`config.mk`:
```
export PLATFORM = asap7
export DESIGN_NAME = edge_bit_timer
export DESIGN_NICKNAME = d
export VERILOG_FILES = /design/src/rtl/edge_bit_timer.sv
export SDC_FILE = /design/constraint.sdc
export NUM_CORES = 1
export LEC_CHECK = 0
export BUFFER_PORTS_ARGS = -buffer_cell BUFx2_ASAP7_75t_R
export CAP_MARGIN = 10
export CORE_AREA = 1 1 7.5 7.7
export CORNER = TC
export DETAILED_ROUTE_END_ITERATION = 10
export DIE_AREA = 0 0 8.5 8.7
export MAX_ROUTING_LAYER = M5
export PLACE_DENSITY_LB_ADDON = 0.08
export SYNTH_ARGS = -nofsm -noshare
export SYNTH_HDL_FRONTEND = slang
export SYNTH_SLANG_ARGS = --single-unit
```
`constraint.sdc`:
```
# times in ps, capacitances in fF
create_clock -name CLK -period 540 [get_ports CLK]
set_input_delay 81 -clock CLK [delete_from_list [all_inputs] [get_ports CLK]]
set_output_delay 81 -clock CLK [all_outputs]
set_load 1 [all_outputs]
```
`src/rtl/edge_bit_timer.sv`:
```
// edge_bit_timer: bit/frame timing generator.
// A frame of F bits is timed, each bit lasting P clocks. P and F are latched
// from PRESCALE/FRAME_BITS when a frame starts and held until the block
// returns to IDLE. Edge_Cnt counts clocks within a bit, Bit_Cnt counts bits.
// Bit_Done and Frame_Done are one-cycle pulses. Cfg_Err flags a run request
// made with an unusable configuration.
// Optional feature: define EDGE_BIT_TIMER_SAMPLE3_EN for three mid-bit sample
// strobes (majority vote). Otherwise only the centre strobe Sample_Stb[1] is
// generated and Sample_Stb[0]/[2] are tied low.
module edge_bit_timer #(
  parameter int PRESC_W = 6,
  parameter int BIT_W   = 4
) (
  input  logic               CLK,
  input  logic               RST,
  input  logic               EN,
  input  logic [PRESC_W-1:0] PRESCALE,
  input  logic [BIT_W-1:0]   FRAME_BITS,
  output logic [PRESC_W-1:0] Edge_Cnt,
  output logic [BIT_W-1:0]   Bit_Cnt,
  output logic [2:0]         Sample_Stb,
  output logic               Bit_Done,
  output logic               Frame_Done,
  output logic               Cfg_Err
);

  typedef enum logic [1:0] {
    S_IDLE  = 2'd0,
    S_COUNT = 2'd1,
    S_DONE  = 2'd2
  } state_t;

  state_t             r_state;
  state_t             w_next;

  logic [PRESC_W-1:0] r_edge;
  logic [BIT_W-1:0]   r_bit;
  logic [PRESC_W-1:0] r_p;
  logic [BIT_W-1:0]   r_f;
  logic               r_bit_done;
  logic               r_frame_done;
  logic               r_cfg_err;

  logic               w_cfg_ok;
  logic [PRESC_W-1:0] w_p_m1;
  logic [BIT_W-1:0]   w_f_m1;
  logic [PRESC_W-1:0] w_half;
  logic               w_wrap;
  logic               w_last;

  // Live configuration check; only consulted while idle with a run request.
  assign w_cfg_ok = (PRESCALE >= PRESC_W'(4)) && (FRAME_BITS != '0);

  // Terminal counts are compared against P-1 / F-1 so that the counters never
  // need one extra bit of headroom, even with PRESCALE at its maximum.
  assign w_p_m1 = r_p - PRESC_W'(1);
  assign w_f_m1 = r_f - BIT_W'(1);
  assign w_wrap = (r_edge == w_p_m1);
  assign w_last = (r_bit == w_f_m1);
  assign w_half = r_p >> 1;

  // State register.
  always_ff @(posedge CLK or negedge RST) begin
    if (!RST) begin
      r_state <= S_IDLE;
    end else begin
      r_state <= w_next;
    end
  end

  // Next-state logic; dropping EN aborts from any state.
  always_comb begin
    w_next = r_state;
    case (r_state)
      S_IDLE: begin
        if (EN && w_cfg_ok) begin
          w_next = S_COUNT;
        end
      end
      S_COUNT: begin
        if (!EN) begin
          w_next = S_IDLE;
        end else if (w_wrap && w_last) begin
          w_next = S_DONE;
        end
      end
      S_DONE: begin
        if (!EN) begin
          w_next = S_IDLE;
        end
      end
      default: begin
        w_next = S_IDLE;
      end
    endcase
  end

  // Counters, configuration latches and registered pulses/flags.
  always_ff @(posedge CLK or negedge RST) begin
    if (!RST) begin
      r_edge       <= '0;
      r_bit        <= '0;
      r_p          <= '0;
      r_f          <= '0;
      r_bit_done   <= 1'b0;
      r_frame_done <= 1'b0;
      r_cfg_err    <= 1'b0;
    end else begin
      r_bit_done   <= 1'b0;
      r_frame_done <= 1'b0;
      r_cfg_err    <= (r_state == S_IDLE) && EN && !w_cfg_ok;
      case (r_state)
        S_IDLE: begin
          r_edge <= '0;
          r_bit  <= '0;
          if (EN && w_cfg_ok) begin
            r_p <= PRESCALE;
            r_f <= FRAME_BITS;
          end
        end
        S_COUNT: begin
          if (!EN) begin
            // Aborted frame: no Frame_Done.
            r_edge <= '0;
            r_bit  <= '0;
          end else if (w_wrap) begin
            r_edge       <= '0;
            r_bit        <= r_bit + BIT_W'(1);
            r_bit_done   <= 1'b1;
            r_frame_done <= w_last;
          end else begin
            r_edge <= r_edge + PRESC_W'(1);
          end
        end
        S_DONE: begin
          // Counters hold the final position until EN is released.
          if (!EN) begin
            r_edge <= '0;
            r_bit  <= '0;
          end
        end
        default: begin
          r_edge <= '0;
          r_bit  <= '0;
        end
      endcase
    end
  end

  // Sample strobes decoded from registered state, active only while counting.
  always_comb begin
    Sample_Stb = 3'b000;
    if (r_state == S_COUNT) begin
`ifdef EDGE_BIT_TIMER_SAMPLE3_EN
      Sample_Stb[0] = (r_edge == (w_half - PRESC_W'(2)));
      Sample_Stb[2] = (r_edge == w_half);
`endif
      Sample_Stb[1] = (r_edge == (w_half - PRESC_W'(1)));
    end
  end

  assign Edge_Cnt   = r_edge;
  assign Bit_Cnt    = r_bit;
  assign Bit_Done   = r_bit_done;
  assign Frame_Done = r_frame_done;
  assign Cfg_Err    = r_cfg_err;

endmodule

```
`asap7_excerpts/config.mk`:
```
# Some lines of asap7/config.mk
# A value set with ?= is a default, which the design's own settings replace.
export DONT_USE_CELLS          = *x1p*_ASAP7* *xp*_ASAP7*
export DONT_USE_CELLS          += SDF* ICG*
export IO_PLACER_H             ?= M4
export IO_PLACER_V             ?= M5
export PLACE_DENSITY ?= 0.60
export MIN_ROUTING_LAYER       ?= M2
export MIN_CLK_ROUTING_LAYER   ?= M4
export MAX_ROUTING_LAYER       ?= M7
```
`asap7_excerpts/tech.lef`:
```
# Some lines of asap7/lef/asap7_tech_1x_201209.lef
LAYER M2
  TYPE ROUTING ;
  DIRECTION HORIZONTAL ;
  WIDTH 0.018 ;
  PITCH 0.045 0.036 ;
END M2
LAYER M3
  TYPE ROUTING ;
  DIRECTION VERTICAL ;
  PITCH 0.036 ;
  WIDTH 0.018 ;
END M3
LAYER M4
  TYPE ROUTING ;
  DIRECTION HORIZONTAL ;
  PITCH 0.048 ;
  WIDTH 0.024 ;
END M4
LAYER M5
  TYPE ROUTING ;
  DIRECTION VERTICAL ;
  PITCH 0.048 ;
  WIDTH 0.024 ;
END M5
LAYER M6
  TYPE ROUTING ;
  DIRECTION HORIZONTAL ;
  PITCH 0.064 ;
  WIDTH 0.032 ;
END M6
LAYER M7
  TYPE ROUTING ;
  DIRECTION VERTICAL ;
  PITCH 0.064 ;
  WIDTH 0.032 ;
  TYPE ROUTING ;
  DIRECTION VERTICAL ;
END M7
# Some lines of asap7/lef/asap7sc7p5t_28_R_1x_220121a.lef
SITE asap7sc7p5t
  CLASS CORE ;
  SIZE 0.054 BY 0.270 ;
END asap7sc7p5t
```
`asap7_excerpts/setRC.tcl`:
```
# Some lines of asap7/setRC.tcl
# kohm/um and fF/um, for estimates until the routed wires are extracted.
set_layer_rc -layer M2 -resistance 4.62311E-02 -capacitance 1.84542E-01
set_layer_rc -layer M3 -resistance 3.63251E-02 -capacitance 1.53955E-01
set_layer_rc -layer M4 -resistance 2.03083E-02 -capacitance 1.89434E-01
set_layer_rc -layer M5 -resistance 1.93005E-02 -capacitance 1.71593E-01
set_layer_rc -layer M6 -resistance 1.18619E-02 -capacitance 1.76146E-01
set_layer_rc -layer M7 -resistance 1.25311E-02 -capacitance 1.47030E-01
set_wire_rc -signal -resistance 3.23151E-02 -capacitance 1.73323E-01
set_wire_rc -clock -resistance 5.13971E-02 -capacitance 1.44549E-01
```
`asap7_excerpts/cells.lib`:
```
/* An excerpt, not the whole library; the values are those that the flow read. Cells: for some kinds
   of gate, the type with the most instances after synthesis (run 1). It also covers part of the
   worst setup path after layout (run 1). Delay tables are given for some arcs of that path, cut to
   the rows and columns near its slews and loads. Where several tables fit an arc's edges, the
   slowest sets its delay; tables that set no delay on this path are left out. All files have the
   units and conditions of the first. Other cells, attributes and tables are omitted. */
/* asap7/lib/NLDM/asap7sc7p5t_AO_RVT_TT_nldm_211120.lib.gz */
library (asap7sc7p5t_AO_RVT_TT_nldm_211120) {
  delay_model : table_lookup;
  capacitive_load_unit (1,ff);
  leakage_power_unit : "1pW";
  time_unit : "1ps";
  voltage_unit : "1V";
  nom_temperature : 25;
  nom_voltage : 0.7;
  operating_conditions (PVT_0P7V_25C) {
    process : 1;
    temperature : 25;
    voltage : 0.7;
  }
  lu_table_template (delay_template_7x7_x1) {
    variable_1 : input_net_transition;
    variable_2 : total_output_net_capacitance;
  }
  cell (AO21x1_ASAP7_75t_R) {
    area : 0.08748;
    leakage_power () {
      value : 121.333;
    }
    pin (Y) {
      direction : output;
      function : "(A1 * A2) + (B)";
    }
    pin (A1) {
      direction : input;
      capacitance : 0.556025;
    }
    pin (A2) {
      direction : input;
      capacitance : 0.57002;
    }
    pin (B) {
      direction : input;
      capacitance : 0.570737;
    }
  }
  cell (AOI22x1_ASAP7_75t_R) {
    area : 0.1458;
    pin (Y) {
      direction : output;
      function : "(!A1 * !B1) + (!A1 * !B2) + (!A2 * !B1) + (!A2 * !B2)";
      timing () {
        related_pin : "B2";
        timing_sense : negative_unate;
        timing_type : combinational;
        when : "(!A1 * A2 * B1)";
        cell_rise (delay_template_7x7_x1) {
          index_1 ("5, 10, 20");
          index_2 ("0.72, 1.44");
          values ( \
            "12.093, 14.985", \
            "13.3971, 16.3207", \
            "15.877, 18.8783" \
          );
        }
      }
    }
    pin (A1) {
      direction : input;
      capacitance : 1.07125;
    }
    pin (A2) {
      direction : input;
      capacitance : 1.20547;
    }
    pin (B1) {
      direction : input;
      capacitance : 0.977455;
    }
    pin (B2) {
      direction : input;
      capacitance : 1.12135;
    }
  }
}
/* asap7/lib/NLDM/asap7sc7p5t_INVBUF_RVT_TT_nldm_220122.lib.gz */
library (asap7sc7p5t_INVBUF_RVT_TT_nldm_211120) {
  lu_table_template (delay_template_7x7_x1) {
    variable_1 : input_net_transition;
    variable_2 : total_output_net_capacitance;
  }
  cell (BUFx2_ASAP7_75t_R) {
    area : 0.0729;
    pin (Y) {
      direction : output;
      function : "A";
      timing () {
        related_pin : "A";
        timing_sense : positive_unate;
        timing_type : combinational;
        cell_rise (delay_template_7x7_x1) {
          index_1 ("5, 10, 20, 40");
          index_2 ("1.44, 2.88");
          values ( \
            "17.1391, 20.4947", \
            "18.9382, 22.2233", \
            "22.2077, 25.515", \
            "27.6291, 31.04" \
          );
        }
      }
    }
    pin (A) {
      direction : input;
      capacitance : 0.534279;
    }
  }
  cell (INVx1_ASAP7_75t_R) {
    area : 0.04374;
    leakage_power () {
      value : 51.1588;
    }
    pin (Y) {
      direction : output;
      function : "!A";
    }
    pin (A) {
      direction : input;
      capacitance : 0.619928;
    }
  }
}
/* asap7/lib/NLDM/asap7sc7p5t_OA_RVT_TT_nldm_211120.lib.gz */
library (asap7sc7p5t_OA_RVT_TT_nldm_211120) {
  lu_table_template (delay_template_7x7_x1) {
    variable_1 : input_net_transition;
    variable_2 : total_output_net_capacitance;
  }
  cell (OA222x2_ASAP7_75t_R) {
    area : 0.17496;
    pin (Y) {
      direction : output;
      function : "(A1 * B1 * C1) + (A1 * B1 * C2) + (A1 * B2 * C1) + (A1 * B2 * C2) + (A2 * B1 * C1) + (A2 * B1 * C2) + (A2 * B2 * C1) + (A2 * B2 * C2)";
      timing () {
        related_pin : "C2";
        timing_sense : positive_unate;
        timing_type : combinational;
        when : "(!A1 * A2 * !B1 * B2 * !C1)";
        cell_rise (delay_template_7x7_x1) {
          index_1 ("10, 20, 40");
          index_2 ("1.44, 2.88");
          values ( \
            "35.9618, 40.4132", \
            "37.8963, 42.3555", \
            "41.3947, 45.8366" \
          );
        }
      }
    }
    pin (A1) {
      direction : input;
      capacitance : 0.589071;
    }
    pin (A2) {
      direction : input;
      capacitance : 0.54543;
    }
    pin (B1) {
      direction : input;
      capacitance : 0.544597;
    }
    pin (B2) {
      direction : input;
      capacitance : 0.498912;
    }
    pin (C1) {
      direction : input;
      capacitance : 0.548482;
    }
    pin (C2) {
      direction : input;
      capacitance : 0.515187;
    }
  }
}
/* asap7/lib/NLDM/asap7sc7p5t_SEQ_RVT_TT_nldm_220123.lib */
library (asap7sc7p5t_SEQ_RVT_TT_nldm_220123) {
  lu_table_template (delay_template_7x7) {
    variable_1 : input_net_transition;
    variable_2 : total_output_net_capacitance;
  }
  cell (DFFASRHQNx1_ASAP7_75t_R) {
    area : 0.37908;
    leakage_power () {
      value : 288.555;
    }
    pin (QN) {
      direction : output;
      function : "IQN";
      timing () {
        related_pin : "CLK";
        timing_sense : non_unate;
        timing_type : rising_edge;
        cell_fall (delay_template_7x7) {
          index_1 ("20, 40, 80");
          index_2 ("5.76, 11.52");
          values ( \
            "85.7377, 107.359", \
            "91.4094, 113.046", \
            "99.6339, 121.274" \
          );
        }
      }
    }
    pin (CLK) {
      direction : input;
      capacitance : 0.462899;
    }
    pin (D) {
      direction : input;
      capacitance : 0.561679;
    }
    pin (RESETN) {
      direction : input;
      capacitance : 0.73979;
    }
    pin (SETN) {
      direction : input;
      capacitance : 1.07945;
    }
    ff (IQN,IQNN) {
      clear : "!SETN";
      clocked_on : "CLK";
      next_state : "!D";
      preset : "!RESETN";
    }
  }
}
/* asap7/lib/NLDM/asap7sc7p5t_SIMPLE_RVT_TT_nldm_211120.lib.gz */
library (asap7sc7p5t_SIMPLE_RVT_TT_nldm_211120) {
  lu_table_template (delay_template_7x7_x1) {
    variable_1 : input_net_transition;
    variable_2 : total_output_net_capacitance;
  }
  cell (OR3x1_ASAP7_75t_R) {
    area : 0.08748;
    pin (Y) {
      direction : output;
      function : "(A) + (B) + (C)";
      timing () {
        related_pin : "C";
        timing_sense : positive_unate;
        timing_type : combinational;
        cell_fall (delay_template_7x7_x1) {
          index_1 ("10, 20");
          index_2 ("0.72, 1.44, 2.88");
          values ( \
            "29.074, 32.6708, 38.621", \
            "31.1625, 34.7543, 40.6799" \
          );
        }
      }
    }
    pin (A) {
      direction : input;
      capacitance : 0.591509;
    }
    pin (B) {
      direction : input;
      capacitance : 0.553062;
    }
    pin (C) {
      direction : input;
      capacitance : 0.553348;
    }
  }
  cell (XOR2x2_ASAP7_75t_R) {
    area : 0.16038;
    pin (Y) {
      direction : output;
      function : "(A * !B) + (!A * B)";
      timing () {
        related_pin : "B";
        timing_sense : positive_unate;
        timing_type : combinational;
        when : "!A";
        cell_fall (delay_template_7x7_x1) {
          index_1 ("40, 80, 160");
          index_2 ("1.44, 2.88, 5.76");
          values ( \
            "35.2004, 38.8317, 44.7506", \
            "42.8682, 46.6986, 52.813", \
            "54.2925, 58.3857, 64.789" \
          );
        }
      }
    }
    pin (A) {
      direction : input;
      capacitance : 0.920837;
    }
    pin (B) {
      direction : input;
      capacitance : 0.972031;
    }
  }
}
```
== Yosys cells after proc, flatten, opt, wreduce, memory -nomap -nowiden ==
Cells that the tools add are included.

* $lt $le $gt $ge: 1
* Add/sub/neg operators: 5
* Reductions and logical operators: 11
* Equal/unequal tests: 9
* Muxes and demuxes: 20

{| class="wikitable"
|+ Operators with widths
! cell !! number
|-
| 6-bit 2-to-1 mux || 3
|-
| 6-bit == test || 2
|-
| 4-bit 2-to-1 mux || 3
|-
| 6-bit one-hot mux with 2 select lines || 1
|-
| 2-bit 2-to-1 mux || 4
|-
| 4-bit one-hot mux with 2 select lines || 1
|-
| 1-bit 2-to-1 mux || 7
|-
| 6-bit by 1-bit adder with 6-bit output, second input constant || 1
|-
| 6-bit by 3-bit greater-or-equal comparator with 1-bit output, second input constant || 1
|-
| 3-bit inequality test, second input constant || 2
|-
| 2-bit one-hot mux with 3 select lines || 1
|-
| 5-bit by 1-bit subtractor with 6-bit output, second input constant || 1
|-
| 6-bit by 1-bit subtractor with 6-bit output, second input constant || 1
|-
| 1-bit logical AND || 5
|-
| 4-bit by 1-bit adder with 4-bit output, second input constant || 1
|-
| 4-bit == test || 1
|-
| 2-bit inequality test, second input constant || 2
|-
| 2-bit AND reduction || 2
|-
| 4-bit nonzero test || 1
|-
| 4-bit by 1-bit subtractor with 4-bit output, second input constant || 1
|-
| 3-bit AND reduction || 1
|-
| 2-bit by 1-bit == test with 1-bit output, second input constant || 1
|-
| 2-bit == test, second input constant || 1
|-
| 2-bit logical NOT || 1
|-
| 1-bit logical NOT || 1
|}

* Output and inout bits: 16
* Bits of input ports: 13
* Register bits: 25
* Word-level logic and storage cells: 54

== Depth between registers and ports, before layout ==
Gate-level depths: netlist (run 1).

* Word-level depth: 6
* Mapped depth: 7
* Gate-level depth less buffers: 6

== Worst setup path before layout (run 1) ==
Ideal clock, no wire load.

* Kind: register to output
* Start point: register r_p[2]
* End point: output Sample_Stb[1]
* Slack: 231.5 ps
* Stages on the path, launching flop included: 7
* Path buffers: 1
* Data arrival time: 227.5 ps
* Required time: 459.0 ps
* Cells stage by stage: DFFASRHQNx1 -> BUFx6f -> XOR2x2 -> OR3x1 -> AOI22x1 -> OA222x2 -> AND5x1

* Cells in the longest elaborated chain, start to end: 3

{| class="wikitable"
|+ RTL lines
! item !! line !! text
|-
| start, declared || 38 || <nowiki>logic [PRESC_W-1:0] r_p;</nowiki>
|-
| start signal, assigned || 103 || <nowiki>r_p <= '0;</nowiki>
|-
| start signal, assigned || 117 || <nowiki>r_p <= PRESCALE;</nowiki>
|-
| 5-bit by 1-bit subtractor with 6-bit output || 158 || <nowiki>Sample_Stb[1] = (r_edge == (w_half - PRESC_W'(1)));</nowiki>
|-
| 6-bit == test || 158 ||
|-
| 1-bit 2-to-1 mux || 153 || <nowiki>if (r_state == S_COUNT) begin</nowiki>
|-
| end, declared || 21 || <nowiki>output logic [2:0] Sample_Stb,</nowiki>
|}

No other way between the ends.

== Final worst setup path (run 1) ==
Ends and elaborated chain as after synthesis.

== The excerpt's cells in the synthesized netlist (run 1) ==
{| class="wikitable"
|+ Instances and area
! cell !! number !! area of all instances (sq um)
|-
| DFFASRHQNx1 || 25 || 9.477
|-
| INVx1 || 19 || 0.831
|-
| AO21x1 || 15 || 1.312
|-
| XOR2x2 || 6 || 0.962
|-
| OR3x1 || 6 || 0.525
|-
| BUFx2 || 5 || 0.364
|-
| OA222x2 || 1 || 0.175
|-
| AOI22x1 || 1 || 0.146
|-
| other types (35) || 94 || 10.570
|-
| total || 172 || 24.363
|}

== Worst setup path after layout (run 1), arc by arc ==
With extracted wires. A load is pins plus wire; the timer also models wire resistance, so a delay can differ from the table's value at that load.

* Kind: register to output
* Launch clock arrival: 48.5 ps

{| class="wikitable"
|+ Arcs
! cell !! arc !! edge in and out !! wire delay to the input (ps) !! input slew (ps) !! output load (fF) !! arc delay (ps)
|-
| DFFASRHQNx1 || CLK -> QN || rise -> fall || 0.0 || 40.9 || 7.31 || 97.2
|-
| XOR2x2 || B -> Y || fall -> fall || 0.4 || 68.7 || 0.90 || 39.3
|-
| OR3x1 || C -> Y || fall -> fall || 0.1 || 11.2 || 1.32 || 32.3
|-
| AOI22x1 || B2 -> Y || fall -> rise || 0.1 || 17.6 || 0.62 || 14.8
|-
| OA222x2 || C2 -> Y || rise -> rise || 0.0 || 27.2 || 0.53 || 36.3
|-
| AND5x1 || D -> Y || rise -> rise || 0.0 || 12.4 || 0.55 || 40.4
|-
| BUFx2 || A -> Y || rise -> rise || 0.0 || 15.6 || 1.13 || 20.0
|}

* Data arrival time: 329.7 ps
* Required time: 459.0 ps
* Slack: 129.3 ps

==> impl_results.md, run 1 <==
* Status: finished clean
* IO Pins at 29
* Worst-Margin Slew at approximately 180 ps
* Setup slack after layout at 129 ps
* Max-Cap Viols at 0
* Htree depth at 1
* Worst path cell trace: XOR2x2 > OR3x1 > AOI22x1 > OA222x2 > AND5x1 > BUFx2
* CTS tree: done
* Die height at between 8 and 9 um
* DRC at 0
* Vias at around 1700
* Slew Viols, Final at 0
* Cell type group with the largest total delay on the critical path: flip-flops
* Final core occ at 0.669
* First-pass GRT wire length at 744 um
* Min Tclk post-route at between 400 and 500 ps
* CP Capture Type: primary output
* Worst Hold Class: input port to async pin
* Post-synthesis sequential area ratio at 0.389
* Leak Pwr at around 19 nW
* Final setup violation count at 0
* Vias in the first global route at between 1500 and 2000
* CTS Sinks at 25
* Area added between synthesis and finish at 14.4%
* Mapped Area at between 20 and 25 um2
* Clk Latency, worst-skew pair at ~50 ps
* Synth warnings at 1
* Synth async-reset ratio at 1.00
* Antenna diodes at 0
* PortBufs at 26
* Netlist cell types at 43
* Row Count at 24
* GRT Util Overall at 0.104
* Worst path slowest cell: DFFASRHQNx1
* Post-Synthesis Cells at approximately 170
* 1st-pass router iterations at 4
* Final WL at 438 um
* Post-CTS Resized at 0
* Setup Fix Bufs, Post-CTS at 0
* Initial core utilization at 0.585
* Clk buf depth at 2
* Core area at roughly 42 um2
* Width of the die at about 8.5 um
* Share of cells above drive strength 1 at 0.321
* 1st-iter DRT viols at 32
* Largest net degree at the start of global routing at 26
* Synthesized area per cell at 0.142 um2
* Hold buffers post-CTS at 0
* Power Dens Cells at slightly above 5000 nW/um2
* Routed wire per std cell at around 1.7 um
* Hold Vio Cnt, Final at 0
* CTS Buf Count at 3
* Clk root buf: BUFx2
* Fmax at roughly 2400 MHz
* DP HPWL at about 330 um
* Commonest non-fill, non-tap cells in the layout: BUFx2 (30), DFFASRHQNx1 (25), TIEHIx1 (25), INVx1 (19), AO21x1 (15)
* Full die area at 74.0 um2
* Vias per Instance at 6.38
* Max incr delay on CP at approximately 100 ps
* CP max FO at 8
* Worst-path clk slew at just over 40 ps
* CP required at 459 ps
* Remaining antenna violation count at 0
* Most used DFF post-synth: DFFASRHQNx1
* Most common cell after layout, fill and taps aside: BUFx2
* Pre-CTS setup slack at roughly 190 ps
* R2R setup slack at around 210 ps
* RD Place Congestion at 0.558
* Final setup TNS at 0 ps
* Final worst-path cycle share at 0.760
* Arrival time worst endpoint at between 300 and 400 ps
* #FFs+latches synth at 25
* Final #Nets at between 200 and 250
* Critical path buffers and inverters at 1
* Total Power at ~140 uW
* Startpoint types: flip-flop
* Grt ovf at 0
* Worst Skew at ~5.0 ps
* RSZ-0062 raised after global routing: false
* Max-slew headroom at 0.441
* Worst VDD drop at ~0.0015 V
* CP Class: flip-flop to primary output
==> metal layers <==
metal	global-route usage	up-vias	wire length (um)
M7	-	-	0
M1	-	639	-
M2	0.167	926	152
M5	0.0342	0	22
M3	0.169	90	239
M4	0.0163	22	23
M6	-	0	0
==> logic make-up after synthesis <==
kind of cell	synth area share
compound gates	0.174
xor+xnor	0.0862
fa+ha+maj	0.00539
buf+inv	0.0874
flops	0.389
other cells	0.00359
simple gates	0.255
==> registers in the layout, summed over array words and instances (netlist names) <==
| signal | cells |
|---|---|
| Edge_Cnt | 6 |
| r_p | 6 |
| Bit_Cnt | 4 |
| r_f | 4 |
| r_state | 2 |
| Bit_Done | 1 |
| Cfg_Err | 1 |
| Frame_Done | 1 |
==> report_power, final <==
part	total [mW]	switching (mW)	internal, mW
combinational	0.0573	0.0263	0.0310
clock	0.0235	0.0159	0.00759
sequential	0.0615	0.0141	0.0474
total	0.142	0.0563	0.0860
==> synth_stat cells (4+ instances only) <==
| master | number | area share |
|---|---|---|
| OR3x1 | 6 | 0.022 |
| NOR2x1 | 14 | 0.050 |
| DFFASRHQNx1 | 25 | 0.39 |
| NAND2x1 | 7 | 0.025 |
| BUFx2 | 5 | 0.015 |
| AO21x1 | 15 | 0.054 |
| OA21x2 | 4 | 0.017 |
| XNOR2x2 | 6 | 0.039 |
| AND4x1 | 7 | 0.029 |
| OAI21x1 | 5 | 0.024 |
| AND2x2 | 7 | 0.025 |
| AND3x1 | 5 | 0.018 |
| XOR2x2 | 6 | 0.039 |
| INVx1 | 19 | 0.034 |
| OR4x1 | 4 | 0.017 |
==> layout make-up <==
class                      count  area (um2)
multi-input combinational    113        12.7
inverter                      20       0.948
timing repair buffer          26        1.90
fill                         240        13.8
clock buffer                   4       0.292
tie                           27        1.18
sequential                    25        9.48
tap                           48        1.40
==> path summary, 6_finish.rpt <==
| check | to | cells after the start | start |
|---|---|---|---|
| min in group CLK | r_p[0]$_DFFE_PN0P_ | 2 | PRESCALE[0] |
| min reg2reg | Cfg_Err$_DFF_PN0_ | 1 | r_state[1]$_DFFE_PN0P_ |
| max | Sample_Stb[1] | 6 | r_p[2]$_DFFE_PN0P_ |
| max reg2reg | Edge_Cnt[3]$_DFFE_PN0P_ | 6 | r_p[1]$_DFFE_PN0P_ |
| max in group asynchronous | Edge_Cnt[4]$_DFFE_PN0P_ | 1 | RST |
| min | Bit_Cnt[1]$_DFFE_PN0P_ | 1 | RST |
==> worst register-to-register path, stage by stage (launching register included) <==
cell and delay [ps]:
DFFASRHQNx1 101, AND3x4 51, AO32x1 35, AND4x1 22, OA221x2 52, NOR2x2 28, OA211x2 32
==> metrics by stage <==
stage | cell area (um2) | std cells | hold WS, ps
detailed placement | 27.6 | 259 | 78.5
finish | 27.9 | 263 | 38.4
floorplan | 25.5 | 197 | 59.8
CTS | 27.9 | 263 | 40.8
global route | 27.9 | 263 | 40.6
global placement | 27.6 | 259 | 77.2
Power figures use the tool's default switching activity.
==> run 2, diff against run 1 <==
CORE_AREA = 1 1 8 8.2   (was 1 1 7.5 7.7)
DIE_AREA = 0 0 9 9.2   (was 0 0 8.5 8.7)
clock period = 330 ps   (was 540 ps; I/O delays follow)
==> run 2 against run 1 <==
  * The flow now finishes with violations (setup timing)
  * Register-to-register slack got worse by 200 ps
  * Non-clock buffer count up 20
  * First-iteration DRC count down 3.1%
  * Sequential power up 52%
  * Global-route usage shrank 1.3 points
  * Critical path type unchanged
  * Largest cell class unchanged
  * Highest routed layer unchanged
==> impl_results.md, run 2 (same netlist as run 1, synthesis figures left out) <==
* Sw Share at 0.385 (was 0.395)
* Htree depth at 1 (unchanged)
* CP max FO at 3 (was 8)
* CTS Buf Count at 3 (unchanged)
* Fillers at 276 (was 240)
* DR WL M4 at 24 um (was 23 um)
* Die height at 9.20 um (was 8.70 um)
* Pre-CTS setup slack at 17.7 ps (was 190 ps)
* Max-slew headroom at 0.648 (was 0.441)
* CP Class: flip-flop to primary output (unchanged)
* Pint at 157 uW (was 86.0 uW)
* Wl on M2 at 169 um (was 152 um)
* CTS tree: done (unchanged)
* Area added between synthesis and finish at 23.3% (was 14.4%)
* Width of the die at 9 um (was 8.50 um)
* RD Place Congestion at 0.569 (was 0.558)
* Full die area at 82.8 um2 (was 74.0 um2)
* IO Pins at 29 (unchanged)
* Sequential fraction of design power at 0.365 (was 0.432)
* Hold Vio Cnt, Final at 0 (unchanged)
* Vias at 1743 (was 1677)
* Routed wire per std cell at 1.60 um (was 1.67 um)
* RSZ-0062 raised after global routing: true (was false)
* Worst Hold Class: input port to async pin (unchanged)
* DRC at 0 (unchanged)
* CP required at 281 ps (was 459 ps)
* Power Dens Cells at 8490 nW/um2 (was 5110 nW/um2)
* Clk root buf: BUFx2 (unchanged)
* Net Sw Power at 98.2 uW (was 56.3 uW)
* Leak Pwr at 22.5 nW (was 19.4 nW)
* Worst Skew at 4.99 ps (was 5.04 ps)
* PortBufs at 26 (unchanged)
* Final #Nets at 250 (was 229)
* CTS Sinks at 25 (unchanged)
* First-pass GRT wire length at 762 um (was 744 um)
* Fmax at about 2800 MHz
* Startpoint types: flip-flop (unchanged)
* 1st-pass router iterations at 3 (was 4)
* Min Tclk post-route at around 350 ps
* Most common cell after layout, fill and taps aside: BUFx2 (unchanged)
* Initial core utilization at 0.498 (was 0.585)
* Commonest non-fill, non-tap cells in the layout: BUFx2 (29), DFFASRHQNx1 (25), TIEHIx1 (25), BUFx3 (20), INVx1 (19) (was BUFx2 (30), DFFASRHQNx1 (25), TIEHIx1 (25), INVx1 (19), AO21x1 (15))
* Hold buffers post-CTS at 0 (unchanged)
* Vias in the first global route at 1769 (was 1648)
* Final worst-path cycle share at 1.07
* Vias per Instance at 6.05 (was 6.38)
* Combinational Power Share at 0.482 (was 0.403)
* DP HPWL at 342 um (was 333 um)
* Placed instance count at 273 (was 259)
* Max-Cap Viols at 0 (unchanged)
* Row Count at 26 (was 24)
* Final core occ at 0.614 (was 0.669)
* Clk Latency, worst-skew pair at 50 ps (about the same)
* Cell Count, Final, Fillers Out at 288 (was 263)
* Final setup violation count at 1 (was 0)
* Clk buf depth at 2 (unchanged)
* 1st-iter DRT viols at 31 (was 32)
* Clock Power Share at 0.153 (was 0.165)
* Grt ovf at 0 (unchanged)
* Violated checks: setup timing
* Worst-Margin Slew at 113 ps (was 179 ps)
* Share of cells above drive strength 1 at 0.381 (was 0.321)
* Status: finished, violations left (was finished clean)
* Remaining antenna violation count at 0 (unchanged)
* Arrival time worst endpoint at 303 ps (was 330 ps)
* Core area at 48.9 um2 (was 41.6 um2)
* Setup slack after layout at -22.2 ps (was 129 ps)
* CP Capture Type: primary output (unchanged)
* Largest net degree at the start of global routing at 26 (unchanged)
* Antenna diodes at 0 (unchanged)
* GRT Util Overall at 0.0913 (was 0.104)
* Worst VDD drop at 0.00223 V (was 0.00146 V)
* Final WL at 461 um (was 438 um)
* Slew Viols, Final at 0 (unchanged)
* Worst-path clk slew at 42 ps (was 41 ps)
* M3 routed WL at 244 um (was 239 um)
==> run 2: stage by stage <==
| step | hold WS, ps | power [mW] | cell area [um2] | setup TNS (ps) |
|---|---|---|---|---|
| floorplan | 28.3 | 0.189 | 25.5 | 0 |
| global placement | 70.9 | 0.201 | 28.6 | 0 |
| detailed placement | 72.0 | 0.203 | 28.6 | 0 |
| CTS | 10.8 | 0.248 | 29.5 | -25.0 |
| global route | 8.42 | 0.265 | 30.0 | -31.1 |
| finish | 7.85 | 0.255 | 30.0 | -22.2 |
==> run 2: final cells by class <==
type                    instances  area, um2  area share
multi-input cells             114       12.9       0.430
flip-flops and latches         25       9.48       0.316
repair buffers                 46       3.72       0.124
well taps                      52       1.52      0.0505
tie cells                      27       1.18      0.0393
inverters                      20      0.948      0.0316
clock buffers                   4      0.292     0.00971
==> run 2: critical path, cell delays in order (launching register included) <==
cell	delay [ps]
DFFASRHQNx1	78
BUFx3	27
OR4x1	40
AOI22x1	15
OA222x2	34
AND5x1	40
BUFx3	19
==> run 2: power groups by stage <==
| stage | Combinational [mW] | Clock [mW] | Sequential (mW) |
|---|---|---|---|
| floorplan | 0.0967 | 0 | 0.0919 |
| global placement | 0.104 | 0 | 0.0974 |
| detailed placement | 0.105 | 0 | 0.0978 |
| CTS | 0.115 | 0.0392 | 0.0937 |
| global route | 0.128 | 0.0419 | 0.0946 |
| finish | 0.123 | 0.0389 | 0.0932 |
==> run 2: timing repair <==
action / in CTS / in global routing
pin swaps: 4 / 2
gates resized for setup: 1 / 0
setup buffers: 7 / 3
endpoints found under the setup margin: 1 / 7
cloned: 0 / 1
==> run 2: final timing paths <==
| kind | from | end | slack, ps | depth (start not counted) |
|---|---|---|---|---|
| min in group CLK | PRESCALE[1] | r_p[1]$_DFFE_PN0P_ | 11 | 2 |
| min reg2reg | r_state[1]$_DFFE_PN0P_ | Cfg_Err$_DFF_PN0_ | 72 | 1 |
| max in group asynchronous | RST | Frame_Done$_DFF_PN0_ | 292 | 1 |
| max | r_p[2]$_DFFE_PN0P_ | Sample_Stb[1] | -22 | 6 |
| max reg2reg | r_p[1]$_DFFE_PN0P_ | Edge_Cnt[3]$_DFFE_PN0P_ | 9 | 8 |
| min | RST | r_p[1]$_DFFE_PN0P_ | 8 | 1 |
==> run 2: per-layer routing <==
metal  vias up  GRT usage  part of all wire
M4          21     0.0143             0.052
M6           0          -                 0
M2         968      0.145              0.37
M3          69      0.152              0.53
M1         685          -                 -
M5           0     0.0269             0.048
M7           -          -                 0
==> run 3, diff against run 2 <==
CAP_MARGIN = 20   (was 10)
REMOVE_ABC_BUFFERS = 1   (was default)
SLEW_MARGIN = 40   (was default)
==> run 3 against run 2 <==
  * The flow still finishes with violations (setup timing)
  * Critical path type unchanged
  * Largest power group unchanged
  * Final cell count shrank 2.1%
  * Sequential power barely moved
  * Critical path depth unchanged
  * Fmax down 0.86%
  * Total power fell by 2.5%
  * Non-clock buffer count fell by 5
  * First-iteration DRC count down 42%
  * Clock-buffer cell count unchanged
  * Global-route usage rose by 0.11 points
  * Cell area fell by 2.0%
  * Register-to-register slack better by 2 ps
==> impl_results.md, run 3 (same netlist as run 1, synthesis figures left out) <==
* Status: finished, violations left (unchanged)
* Violated checks: setup timing (unchanged)
* Global routing's busiest layer: M2 (was M3)
* M2 Track Usage GR at 0.160 (was 0.145)
* CP max FO at 3 (unchanged)
* CP required at 281 ps (about the same)
* Final WL at 457 um (was 461 um)
* First-pass GRT wire length at 758 um (was 762 um)
* Arrival time worst endpoint at 306 ps (was 303 ps)
* Row Count at 26 (unchanged)
* CP Class: flip-flop to primary output (unchanged)
* Startpoint types: flip-flop (unchanged)
* Leak Pwr at 21.8 nW (was 22.5 nW)
* PortBufs at 26 (unchanged)
* Most common cell after layout, fill and taps aside: BUFx2 (unchanged)
* Vias per Instance at 6.22 (was 6.05)
* Min Tclk post-route at 355 ps (was 352 ps)
* Fmax at 2820 MHz (was 2840 MHz)
* Width of the die at 9 um (unchanged)
* Vias at 1753 (was 1743)
* Core area at 48.9 um2 (unchanged)
* Full die area at 82.8 um2 (unchanged)
* Remaining antenna violation count at 0 (unchanged)
* DP HPWL at 347 um (was 342 um)
* M3 usage at 0.143 (was 0.152)
* GRT Util Overall at 0.0924 (was 0.0913)
* DRC at 0 (unchanged)
* CTS Buf Count at 3 (unchanged)
* Worst-Margin Slew at 116 ps (was 113 ps)
* Max-slew headroom at 0.637 (was 0.648)
* RSZ-0062 raised after global routing: true (unchanged)
* GR Util M4 at 0.0148 (was 0.0143)
* Final worst-path cycle share at 1.08 (was 1.07)
* Initial core utilization at 0.498 (unchanged)
* Total Power at 249 uW (was 255 uW)
* RD Place Congestion at 0.602 (was 0.569)
* 1st-pass router iterations at 3 (unchanged)
* Final setup violation count at 1 (unchanged)
* Clk root buf: BUFx2 (unchanged)
* Clk buf depth at 2 (unchanged)
* Worst Hold Class: input port to async pin (unchanged)
* Setup slack after layout at -25.2 ps (was -22.2 ps)
* Share of cells above drive strength 1 at 0.365 (was 0.381)
* Grt ovf at 0 (unchanged)
* Htree depth at 1 (unchanged)
* Final setup TNS at -25.2 ps (was -22.2 ps)
* Max-Cap Viols at 0 (unchanged)
* Hold buffers post-CTS at 0 (unchanged)
* Worst Skew at 5.62 ps (was 4.99 ps)
* Power Dens Cells at 8460 nW/um2 (was 8490 nW/um2)
* IO Pins at 29 (unchanged)
* Slew Viols, Final at 0 (unchanged)
* CP Capture Type: primary output (unchanged)
* Clk Latency, worst-skew pair at 50 ps (about the same)
* Commonest non-fill, non-tap cells in the layout: BUFx2 (29), DFFASRHQNx1 (25), TIEHIx1 (25), INVx1 (19), AO21x1 (15) (was BUFx2 (29), DFFASRHQNx1 (25), TIEHIx1 (25), BUFx3 (20), INVx1 (19))
* Vias in the first global route at 1698 (was 1769)
* Worst-path clk slew at 42 ps (about the same)
* Antenna diodes at 0 (unchanged)
* Final #Nets at 244 (was 250)
* CTS tree: done (unchanged)
* Area added between synthesis and finish at 20.8% (was 23.3%)
* Hold Vio Cnt, Final at 0 (unchanged)
* Routed wire per std cell at 1.62 um (was 1.60 um)
* Worst VDD drop at 0.00162 V (was 0.00223 V)
* 1st-iter DRT viols at 18 (was 31)
* Die height at 9.20 um (unchanged)
* CTS Sinks at 25 (unchanged)
* Largest net degree at the start of global routing at 26 (unchanged)
run 3: changes by cell type in the layout (fill, tap and decap cells not counted), sizes merged:
cell / previous run / this run
OA221: 2 / 1
BUF: 50 / 45
run 3: routing by layer:
metal,wire length [um],up-vias,part of all wire
M3,233,89,0.51
M4,25,24,0.055
M1,-,669,-
M5,23,0,0.050
M6,0,0,0
M2,175,971,0.38
M7,0,-,0
run 3: final cells by class:
class / instances / area [um2]
Sequential cell: 25 / 9.48
Fill cell: 284 / 19.5
Tap cell: 52 / 1.52
Inverter: 20 / 0.948
Multi-Input combinational cell: 113 / 12.7
Tie cell: 27 / 1.18
Timing Repair Buffer: 41 / 3.34
Clock buffer: 4 / 0.292
run 3: critical path, cell delays in order, from the launching register on:
cell and delay, ps:
DFFASRHQNx1 77, BUFx3 27, OR4x1 40, AOI22x1 16, OA222x2 36, AND5x1 40
BUFx3 19
run 3: per-stage QoR:
step	hold slack (ps)	setup WS, ps	cells	instance area [um2]	util
floorplan	28.3	23.9	185	24.3	-
global placement	72.1	18.7	273	28.6	0.585
detailed placement	72.2	14.8	273	28.6	0.585
CTS	10.3	-26.3	282	29.4	0.602
global route	9.76	-33.2	282	29.4	0.602
finish	10.7	-25.2	282	29.4	0.602
run 3: report_power, final:
group | internal, mW | switching, mW
Combinational | 0.0631 | 0.0534
Clock | 0.0124 | 0.0264
Sequential | 0.0775 | 0.0159
run 3: worst paths after layout:
check	startpoint	end	slack, ps	depth (start not counted)
max in group asynchronous	RST	Frame_Done$_DFF_PN0_	292	1
max reg2reg	r_p[2]$_DFFE_PN0P_	Edge_Cnt[1]$_DFFE_PN0P_	11	7
max	r_p[2]$_DFFE_PN0P_	Sample_Stb[1]	-25	6
min	RST	Edge_Cnt[0]$_DFFE_PN0P_	11	1
min reg2reg	r_state[1]$_DFFE_PN0P_	Cfg_Err$_DFF_PN0_	73	1
min in group CLK	PRESCALE[0]	r_p[0]$_DFFE_PN0P_	11	2
run 3: repair_timing:
| item | CTS | global route |
|---|---|---|
| pin swaps | 4 | 1 |
| endpoints found under the setup margin | 1 | 1 |
| setup buffers | 5 | 0 |
| resized for setup | 1 | 0 |
